`config.mk`:
```
export PLATFORM = ihp-sg13g2
export DESIGN_NAME = pipeline_control_unit
export DESIGN_NICKNAME = d
export VERILOG_FILES = /design/src/rtl/pipeline_control_unit.sv
export SDC_FILE = /design/constraint.sdc
export NUM_CORES = 1
export LEC_CHECK = 0
export BUFFER_PORTS_ARGS = -buffer_cell sg13g2_buf_2
export CORE_MARGIN = 22
export CORE_UTILIZATION = 60
export DETAILED_ROUTE_END_ITERATION = 8
export PLACE_DENSITY = 0.89
export SKIP_LAST_GASP = 1
export SLEW_MARGIN = 10
export SYNTH_ARGS = -nofsm -noshare
export SYNTH_HDL_FRONTEND = slang
export SYNTH_SLANG_ARGS = --single-unit
```
`constraint.sdc`:
```
create_clock -name clk -period 2.28 [get_ports clk]
set_input_delay 0.342 -clock clk [delete_from_list [all_inputs] [get_ports clk]]
set_output_delay 0.342 -clock clk [all_outputs]
set_load 0.02 [all_outputs]
```
`src/rtl/pipeline_control_unit.sv`:
```
// Control unit for the 5-stage 16-bit pipeline.
// Decodes the opcode and sequences issue, flush, load-use stall, halt and counters.
//
// Ports:
//   clk, reset       rising-edge clock, synchronous active-high reset
//   start            leaves IDLE (ignored elsewhere)
//   opcodeDP[3:0]    opcode held in the decode register
//   enable           PC / decode-register load enable
//   branchC          selects branch target into PC
//   flushC           loads a bubble into the execute register
//   RegWriteC, MemWriteC, MemToRegC, immediateC, alufuncC[1:0]  control word
//   halted           high while in HALT
//   illegal_op       sticky undefined-opcode flag
//   cycle_count      saturating active-cycle counter
//   retired_count    saturating issued-instruction counter
module pipeline_control_unit #(
    parameter int unsigned LOAD_BUBBLES = 2
) (
    input  logic        clk,
    input  logic        reset,
    input  logic        start,
    input  logic [3:0]  opcodeDP,
    output logic        enable,
    output logic        branchC,
    output logic        flushC,
    output logic        RegWriteC,
    output logic        MemWriteC,
    output logic        MemToRegC,
    output logic        immediateC,
    output logic [1:0]  alufuncC,
    output logic        halted,
    output logic        illegal_op,
    output logic [15:0] cycle_count,
    output logic [15:0] retired_count
);

    localparam logic [2:0] S_IDLE  = 3'd0;
    localparam logic [2:0] S_RUN   = 3'd1;
    localparam logic [2:0] S_FLUSH = 3'd2;
    localparam logic [2:0] S_STALL = 3'd3;
    localparam logic [2:0] S_HALT  = 3'd4;

    localparam logic [3:0] OP_NOP    = 4'h0;
    localparam logic [3:0] OP_ADD    = 4'h1;
    localparam logic [3:0] OP_SUB    = 4'h2;
    localparam logic [3:0] OP_AND    = 4'h3;
    localparam logic [3:0] OP_OR     = 4'h4;
    localparam logic [3:0] OP_ADDI   = 4'h5;
    localparam logic [3:0] OP_LOAD   = 4'h8;
    localparam logic [3:0] OP_STORE  = 4'h9;
    localparam logic [3:0] OP_BRANCH = 4'hC;
    localparam logic [3:0] OP_HALT   = 4'hF;

    logic [2:0]  state_q, state_d;
    logic [1:0]  bub_q, bub_d;
    logic        illegal_q, illegal_d;
    logic [15:0] cyc_q, cyc_d;
    logic [15:0] ret_q, ret_d;

    logic       dec_rw, dec_mw, dec_m2r, dec_imm, dec_br, dec_legal;
    logic [1:0] dec_alu;
    logic       issue;
    logic       active;

    // Raw opcode decode, independent of pipeline state.
    always_comb begin
        dec_rw    = 1'b0;
        dec_mw    = 1'b0;
        dec_m2r   = 1'b0;
        dec_imm   = 1'b0;
        dec_br    = 1'b0;
        dec_alu   = 2'd0;
        dec_legal = 1'b1;
        case (opcodeDP)
            OP_NOP: ;
            OP_ADD: dec_rw = 1'b1;
            OP_SUB: begin
                dec_rw  = 1'b1;
                dec_alu = 2'd1;
            end
            OP_AND: begin
                dec_rw  = 1'b1;
                dec_alu = 2'd2;
            end
            OP_OR: begin
                dec_rw  = 1'b1;
                dec_alu = 2'd3;
            end
            OP_ADDI: begin
                dec_rw  = 1'b1;
                dec_imm = 1'b1;
            end
            OP_LOAD: begin
                dec_rw  = 1'b1;
                dec_m2r = 1'b1;
                dec_imm = 1'b1;
            end
            OP_STORE: begin
                dec_mw  = 1'b1;
                dec_imm = 1'b1;
            end
            OP_BRANCH: dec_br = 1'b1;
            OP_HALT: ;
            default: dec_legal = 1'b0;
        endcase
    end

    // Sequencing FSM; the opcode only matters in RUN.
    always_comb begin
        state_d = state_q;
        bub_d   = bub_q;
        enable  = 1'b0;
        flushC  = 1'b1;
        issue   = 1'b0;
        active  = 1'b0;
        case (state_q)
            S_IDLE: begin
                if (start) state_d = S_RUN;
            end
            S_RUN: begin
                active = 1'b1;
                if (opcodeDP == OP_HALT) begin
                    state_d = S_HALT;
                end else begin
                    enable = 1'b1;
                    flushC = 1'b0;
                    issue  = 1'b1;
                    if (dec_br) begin
                        state_d = S_FLUSH;
                    end else if (dec_m2r) begin
                        state_d = S_STALL;
                        bub_d   = 2'(LOAD_BUBBLES);
                    end
                end
            end
            S_FLUSH: begin
                active  = 1'b1;
                enable  = 1'b1;
                state_d = S_RUN;
            end
            S_STALL: begin
                active = 1'b1;
                bub_d  = bub_q - 2'd1;
                // Counter holds the bubbles still owed, this one included.
                if (bub_q <= 2'd1) state_d = S_RUN;
            end
            S_HALT: ;
            default: state_d = S_IDLE;
        endcase
    end

    always_comb begin
        illegal_d = illegal_q | (issue & ~dec_legal);
        cyc_d     = cyc_q;
        ret_d     = ret_q;
        if (active && cyc_q != 16'hFFFF) cyc_d = cyc_q + 16'd1;
        if (issue && ret_q != 16'hFFFF)  ret_d = ret_q + 16'd1;
    end

    always_ff @(posedge clk) begin
        if (reset) begin
            state_q   <= S_IDLE;
            bub_q     <= 2'd0;
            illegal_q <= 1'b0;
            cyc_q     <= 16'd0;
            ret_q     <= 16'd0;
        end else begin
            state_q   <= state_d;
            bub_q     <= bub_d;
            illegal_q <= illegal_d;
            cyc_q     <= cyc_d;
            ret_q     <= ret_d;
        end
    end

    assign RegWriteC     = issue & dec_rw;
    assign MemWriteC     = issue & dec_mw;
    assign MemToRegC     = issue & dec_m2r;
    assign immediateC    = issue & dec_imm;
    assign branchC       = issue & dec_br;
    assign alufuncC      = issue ? dec_alu : 2'd0;
    assign halted        = (state_q == S_HALT);
    assign illegal_op    = illegal_q;
    assign cycle_count   = cyc_q;
    assign retired_count = ret_q;

endmodule

```
==> flow_summary.json, run 1 <==
{
  "synthCells": 257,
  "critPathBufInv": 3,
  "syn_area_per_cell_um2": 15.4,
  "worstSetupEndpointType": "output port",
  "synth.distinct_cells": 33,
  "grt.overflow.total": 0,
  "ios": 50,
  "vias_per_cell": 5.77,
  "timing.fmax_ghz": 0.652,
  "drc": 0,
  "tightest_slew_ps": 431,
  "synth.cell_area_mm2": 0.00395,
  "routabilityCongestion": 0.522,
  "cp_num_cells": 5,
  "power_mw": 1.29,
  "grt_pass1_vias": 2028,
  "cts_hold_buffers": 0,
  "nNetsFinal": 360,
  "relSlewSlack": 0.828,
  "tap-cell-count": 0,
  "period_minus_slack_ps": 1530,
  "cp.required_ps": 1940,
  "skew_ps": 5.00,
  "synth_compound_area_frac": 0.0873,
  "cts_tree": "done",
  "r2r_cells": 5,
  "cts-resized-gates": 0,
  "core_mm2": 0.00640,
  "clk_latency_ps": 220,
  "start_kind": "flip-flop",
  "use_metal4": 0.000606,
  "synth_simple_gate_area_share": 0.344,
  "dieArea_mm2": 0.0157,
  "synth_mux_area_frac": 0.0138,
  "fin_crit_sh": 0.672,
  "start_util": 0.617,
  "dp.cells": 342,
  "die_h_um": 125,
  "ant_nets": 0,
  "dr.pass1.iters": 4,
  "drt_wl_total_mm": 7.58,
  "metal3_usage": 0.102,
  "clk_pin_slew_ps": 40,
  "top_usage_layer": "Metal2",
  "vias": 2037,
  "hold_viol": 0,
  "rsz0062_at_grt": "false",
  "crit_arrival_ps": 1190,
  "metal2_usage": 0.188,
  "final_common_cell": "buf_2",
  "grt_pass1_wl_mm": 12.3,
  "post_drt_wl_per_cell_um": 21.5,
  "final_cell_count_no_fill": 353,
  "antenna_found_initial": 0,
  "clockBufferDepth": 2,
  "hpwl_mm": 6.15,
  "h-tree-depth": 3,
  "min_path_cells": 2,
  "grt.total_usage": 0.0698,
  "cp_slowest_cell": "nor4_1",
  "row_count": 21,
  "grt_start_max_net_pins": 9,
  "yosys_warnings": 1,
  "synth_comb_area_leader": "simple AND/OR/NAND/NOR gates",
  "yosysSeqAreaShare": 0.472,
  "cts_root_buf": "buf_4",
  "final_cell_mix": "49 x buf_2, 38 x dfrbpq_1, 38 x tiehi",
  "numCtsBuffers": 9,
  "path_max_fanout": 8,
  "p_leak_nw": 121,
  "diodes": 0,
  "setup_viol": 0,
  "die_x_um": 125,
  "maxCapViolations": 0,
  "setup_tns_ps": 0,
  "syn2layout_area_growth_pct": 21.0,
  "drv_fanout": 0,
  "path_delay_family": "simple AND/OR/NAND/NOR gates",
  "synth_seq_cells": 38,
  "status": "complete, no violations",
  "ir_drop_mv": 2.18,
  "worstSetupPathType": "flip-flop to output port",
  "crit_path_cell_trace": "buf_1, nor4_1, nand2b_1, inv_1, buf_2",
  "drt_iter0_markers": 126,
  "slew_viol_final": 0,
  "synth-xor-area-share": 0.0368,
  "final_layout_size_suffix_gt1_frac": 0.181,
  "io_buffers": 49,
  "p_per_area_mw_per_mm2": 270,
  "cts_setup_buffers": 0,
  "cts_sinks": 38,
  "max_stage_delay_ps": 270,
  "hp-class": "input pin to flip-flop"
}
## worst paths after layout
kind | startpoint | endpoint | slack, ps
worst max-delay path | state_q[2] | MemToRegC | 750
worst min-delay path | reset | retired_count[1] | 280
worst max register to register | state_q[2] | retired_count[9] | 870
worst min register to register | illegal_op | illegal_op | 290
## kinds of logic (layout without fill, tap and decap cells)
logic type,Yosys count,after routing
and+or+nand+nor,144,144
DFF,38,38
AOI/OAI and AO/OA,36,36
buffers and inverters,25,84
xor gates and xnor gates,10,10
muxes,3,3
other,1,38
## per-layer routing
layer,vias to the layer above,routed length [um]
Metal5,-,0
Metal4,0,306
Metal3,55,3150
Metal2,906,4120
Metal1,1076,-
## report_power, final
| part | internal, mW | total (mW) | switching (mW) |
|---|---|---|---|
| combinational | 0.0263 | 0.0784 | 0.0521 |
| clock | 0.147 | 0.295 | 0.148 |
| sequential | 0.910 | 0.917 | 0.00668 |
| total | 1.08 | 1.29 | 0.207 |
## state kept, by name, indices dropped and copies added, names as in the netlist
signal,flops
retired_count,16
state_q,3
cycle_count,16
bub_q,2
illegal_op,1
## synth_stat cells
master	count	area, um2
dfrbpq_1	38	1860
nor2_1	37	269
a21oi_1	20	181
nor3_1	19	172
inv_1	14	76.2
nand2_1	14	102
nor2b_1	13	118
o21ai_1	11	99.8
nand4_1	10	109
and2_1	9	81.6
buf_1	9	65.3
nor4_1	8	87.1
nand2b_1	7	63.5
xnor2_1	6	87.1
and4_1	5	72.6
nand3_1	5	45.4
and3_1	4	50.8
xor2_1	4	58.1
mux2_1	3	54.4
a221oi_1	2	29.0
a22oi_1	2	21.7
nand3b_1	2	25.4
nor4_2	2	43.5
or2_1	2	18.1
or3_1	2	25.4
or4_1	2	29.0
a21o_1	1	12.7
and4_2	1	16.3
buf_8	1	23.6
inv_4	1	10.9
nand2b_2	1	14.5
nor3_2	1	16.3
tiehi	1	7.26
## area by class of cell
type | instances | area (um2)
Inverter | 15 | 87.1
Fill cell | 311 | 1620
Tie cell | 38 | 276
Sequential cell | 38 | 1860
Clock inverter | 2 | 10.9
Clock buffer | 9 | 131
Multi-Input combinational cell | 193 | 1900
Timing Repair Buffer | 58 | 510
## worst register-to-register path, delay by kind of cell, from the launching register on
family | cells | stage delay [ps]
buf+inv | 1 | 160
simple gates | 3 | 790
compound gates | 1 | 100
flops | 1 | 230
## per-stage QoR
step / hold slack, ps / utilization / cell area, um2 / worst slack (ps)
final: 282 / 0.747 / 4780 / 747
after global routing: 262 / 0.747 / 4780 / 607
after CTS: 277 / 0.747 / 4780 / 727
after detailed placement: 278 / 0.724 / 4640 / 737
after global placement: 275 / 0.724 / 4640 / 807
after floorplan: 292 / - / 4220 / 883
No activity file was read; power rests on OpenSTA's default activity.
==> run 2, diff against run 1 <==
--- a/config.mk
+++ b/config.mk
@@ -7,9 +7,9 @@
 export LEC_CHECK = 0
 export BUFFER_PORTS_ARGS = -buffer_cell sg13g2_buf_2
 export CORE_MARGIN = 22
-export CORE_UTILIZATION = 60
+export CORE_UTILIZATION = 50
 export DETAILED_ROUTE_END_ITERATION = 8
-export PLACE_DENSITY = 0.89
+export PLACE_DENSITY = 0.79
 export SKIP_LAST_GASP = 1
 export SLEW_MARGIN = 10
 export SYNTH_ARGS = -nofsm -noshare
==> constraint.sdc (replaced) <==
create_clock -name clk -period 1.35 [get_ports clk]
set_input_delay 0.2025 -clock clk [delete_from_list [all_inputs] [get_ports clk]]
set_output_delay 0.2025 -clock clk [all_outputs]
set_load 0.02 [all_outputs]
==> flow_summary.json, run 2 (same netlist as run 1, synthesis figures left out) <==
{
  "fillers": 426,
  "core_mm2": 0.00768,
  "wl_metal3_mm": 3.09,
  "hp-class": "input pin to flip-flop",
  "cts_sinks": 38,
  "diodes": 0,
  "antenna_found_initial": 0,
  "final_cell_mix": "52 x buf_2, 38 x tiehi, 37 x nor2_1",
  "p_leak_nw": 186,
  "clockBufferDepth": 2,
  "final_common_cell": "buf_2",
  "post_drt_wl_per_cell_um": 21.1,
  "hpwl_mm": 6.13,
  "crit_arrival_ps": 1070,
  "drt_wl_total_mm": 7.79,
  "drv_fanout": 0,
  "setup_viol": 0,
  "die_x_um": 133,
  "slew_viol_final": 0,
  "wl_metal2_mm": 4.50,
  "cts_root_buf": "buf_4",
  "cts_tree": "done",
  "start_util": 0.514,
  "vias": 2004,
  "drc": 0,
  "drt_iter0_markers": 105,
  "status": "complete, no violations",
  "ant_nets": 0,
  "tap-cell-count": 0,
  "period_minus_slack_ps": 1280,
  "dieArea_mm2": 0.0177,
  "power_mw": 2.19,
  "grt_start_max_net_pins": 9,
  "clk_pin_slew_ps": 40,
  "syn2layout_area_growth_pct": 25.3,
  "relSlewSlack": 0.888,
  "layout_setup_ws_ps": 74.8,
  "grt.total_usage": 0.0611,
  "routabilityCongestion": 0.525,
  "clk_latency_ps": 220,
  "grt_pass1_wl_mm": 12.2,
  "place_area_mm2": 0.00472,
  "fin_crit_sh": 0.945,
  "vias_per_cell": 5.43,
  "tightest_slew_ps": 282,
  "io_buffers": 49,
  "die_h_um": 133,
  "metal4_length_um": 194,
  "grt_pass1_vias": 1980,
  "nNetsFinal": 376,
  "dr.pass1.iters": 4,
  "path_max_fanout": 5,
  "start_kind": "flip-flop",
  "p_per_area_mw_per_mm2": 443,
  "rsz0062_at_grt": "true",
  "row_count": 23,
  "final_cell_count_no_fill": 369,
  "ios": 50,
  "dp.cells": 353,
  "numCtsBuffers": 9,
  "ir_drop_mv": 3.31,
  "final_cell_area_mm2": 0.00495,
  "cp.required_ps": 1150,
  "worstSetupEndpointType": "output port",
  "maxCapViolations": 0,
  "grt.overflow.total": 0,
  "skew_ps": 4.89,
  "worstSetupPathType": "flip-flop to output port",
  "hold_viol": 0,
  "h-tree-depth": 3,
  "final_layout_size_suffix_gt1_frac": 0.198,
  "setup_tns_ps": 0,
  "timing.fmax_ghz": 0.784,
  "preCtsSetupSlack_ps": 15.7
}
[run 2: worst max-delay path, cell delays in order (launching register included)]
cell	delay (ps)
dfrbpq_2	200
nand2b_2	130
or2_1	130
buf_2	110
nor4_2	130
buf_2	140
[run 2: path summary, 6_finish.rpt]
path / cells after the start / start / end / slack (ps)
worst max-delay path: 5 / state_q[1] / alufuncC[0] / 70
worst min-delay path: 3 / start / state_q[0] / 230
worst max register to register: 5 / retired_count[2] / retired_count[14] / 90
worst min register to register: 2 / illegal_op / illegal_op / 300
[run 2: layout make-up]
class,instances,area (um2),share of cell area
clock inverters,2,10.9,0.00220
clock buffers,9,131,0.0264
tie cells,38,276,0.0557
multi-input cells,193,1950,0.393
inverters,15,87.1,0.0176
flip-flops and latches,38,1870,0.377
repair buffers,74,631,0.128
[run 2: what timing repair did]
action,4_1_cts,5_1_grt
setup buffers,2,3
gates resized for setup,0,7
setup endpoints to repair,4,12
pin swaps,0,3
hold buffers,0,0
[run 2: stage by stage]
stage               hold WS (ps)  utilization
finish                       225        0.644
global placement             284        0.615
global route                 237        0.644
detailed placement           286        0.615
CTS                          204        0.635
floorplan                    292            -
[run 2: report_power, final]
part	switching [mW]	internal, mW
Combinational	0.0968	0.0508
Clock	0.247	0.248
Sequential	0.00887	1.54
[run 2: metal layers]
layer	part of all wire	GRT usage	vias to the layer above
Metal2	0.58	0.168	866
Metal5	0	0	-
Metal4	0.025	0	0
Metal1	-	-	1108
Metal3	0.40	0.0864	30
==> run 3, diff against run 2 <==
--- a/config.mk
+++ b/config.mk
@@ -6,10 +6,11 @@
 export NUM_CORES = 1
 export LEC_CHECK = 0
 export BUFFER_PORTS_ARGS = -buffer_cell sg13g2_buf_2
+export CAP_MARGIN = 10
 export CORE_MARGIN = 22
-export CORE_UTILIZATION = 50
+export CORE_UTILIZATION = 55
 export DETAILED_ROUTE_END_ITERATION = 8
-export PLACE_DENSITY = 0.79
+export PLACE_DENSITY = 0.82
 export SKIP_LAST_GASP = 1
 export SLEW_MARGIN = 10
 export SYNTH_ARGS = -nofsm -noshare
==> constraint.sdc (replaced) <==
create_clock -name clk -period 1.45 [get_ports clk]
set_input_delay 0.2175 -clock clk [delete_from_list [all_inputs] [get_ports clk]]
set_output_delay 0.2175 -clock clk [all_outputs]
set_load 0.02 [all_outputs]
==> flow_summary.json, run 3 (same netlist as run 1, synthesis figures left out) <==
{
  "status": "complete, no violations",
  "drc": 0,
  "tap-cell-count": 0,
  "worstSetupPathType": "flip-flop to output port",
  "final_common_cell": "buf_2",
  "maxCapViolations": 0,
  "min_path_cells": 3,
  "setup_viol": 0,
  "p_leak_nw": 153,
  "nNetsFinal": 365,
  "drt_iter0_markers": 102,
  "drv_fanout": 0,
  "start_util": 0.562,
  "die_x_um": 129,
  "setup_tns_ps": 0,
  "hold_viol": 0,
  "r2r_start": "cycle_count[0]",
  "grt_pass1_vias": 1947,
  "diodes": 0,
  "numCtsBuffers": 9,
  "grt.overflow.total": 0,
  "cts_setup_buffers": 0,
  "clockBufferDepth": 2,
  "rsz0062_at_grt": "false",
  "core_mm2": 0.00703,
  "worstHoldStart": "opcodeDP[3]",
  "row_count": 22,
  "tightest_slew_ps": 265,
  "startpoint": "state_q[1]",
  "crit_arrival_ps": 1100,
  "wl_metal2_mm": 4.62,
  "dr.pass1.iters": 4,
  "worstSetupEndpointType": "output port",
  "cts_sinks": 38,
  "io_buffers": 49,
  "hold_ws_ps": 233,
  "routabilityCongestion": 0.491,
  "ant_nets": 0,
  "cp.required_ps": 1230,
  "drt_wl_total_mm": 7.67,
  "vias_per_cell": 5.39,
  "ios": 50,
  "skew_ps": 5.52,
  "grt_start_max_net_pins": 9,
  "final_cell_mix": "49 x buf_2, 38 x dfrbpq_1, 38 x tiehi",
  "timing.fmax_ghz": 0.760,
  "relSlewSlack": 0.894,
  "antenna_found_initial": 0,
  "post_drt_wl_per_cell_um": 21.4,
  "period_minus_slack_ps": 1320,
  "slew_viol_final": 0,
  "fillers": 372,
  "start_kind": "flip-flop",
  "h-tree-depth": 3,
  "hpwl_mm": 6.14,
  "cts_tree": "done",
  "p_per_area_mw_per_mm2": 421,
  "cts_root_buf": "buf_4",
  "fin_crit_sh": 0.908,
  "dieArea_mm2": 0.0166,
  "metal4_length_um": 94,
  "grt.total_usage": 0.0670,
  "final_layout_size_suffix_gt1_frac": 0.184,
  "syn2layout_area_growth_pct": 22.5,
  "r2r_cells": 5,
  "clk_pin_slew_ps": 40,
  "ir_drop_mv": 3.71,
  "path_max_fanout": 6,
  "grt_pass1_wl_mm": 12.2,
  "die_h_um": 129,
  "hp-class": "input pin to flip-flop",
  "wl_metal3_mm": 2.96,
  "clk_latency_ps": 220,
  "vias": 1930
}
==> run 3: cell types whose count changed in the layout (fill, tap and decap cells not counted) <==
cell and change:
buf_2 -3, buf_1 -8, nor4_2 -2, nor4_1 +2, dfrbpq_1 +2, dfrbpq_2 -2
==> run 3: through the flow <==
step                instance area (um2)   util  setup slack [ps]  cells  power, mW
floorplan                          4220      -               177    294       1.54
global placement                   4670  0.665               126    347       1.58
detailed placement                 4670  0.665               122    347       1.58
CTS                                4820  0.685               103    358       2.05
global route                       4840  0.689              54.6    358       2.10
finish                             4840  0.689               134    358       2.03
==> run 3: metal layers <==
layer,up-vias,GRT usage,part of all wire
Metal5,-,0,0
Metal4,0,0,0.012
Metal3,24,0.0908,0.39
Metal2,817,0.190,0.60
Metal1,1089,-,-
==> run 3: worst max-delay path, stage by stage (launching register included) <==
cell	delay, ps
dfrbpq_1	210
nand2b_2	180
or2_1	200
nor4_1	150
buf_2	140
==> run 3: timing repair <==
item | CTS | global route
hold buffers | 0 | 0
hold endpoints to repair | 0 | 0
endpoints found under the setup margin | 0 | 3
resized for setup | 0 | 2
==> run 3: path summary, 6_finish.rpt <==
| kind | slack (ps) | to |
|---|---|---|
| worst min register to register | 290 | illegal_op |
| worst max register to register | 170 | cycle_count[14] |
| worst min-delay path | 230 | state_q[1] |
| worst max-delay path | 130 | alufuncC[0] |
==> run 3: cell type report <==
type,instances,area [um2],share of cell area
inverters,15,87.1,0.0180
flip-flops and latches,38,1860,0.385
tie cells,38,276,0.0570
clock inverters,2,10.9,0.00225
multi-input cells,193,1930,0.398
repair buffers,63,546,0.113
clock buffers,9,131,0.0270
==> run 3: report_power, final <==
| group | switching (mW) | internal (mW) |
|---|---|---|
| clock | 0.234 | 0.231 |
| sequential | 0.0107 | 1.43 |
| combinational | 0.0836 | 0.0432 |
| total | 0.328 | 1.71 |
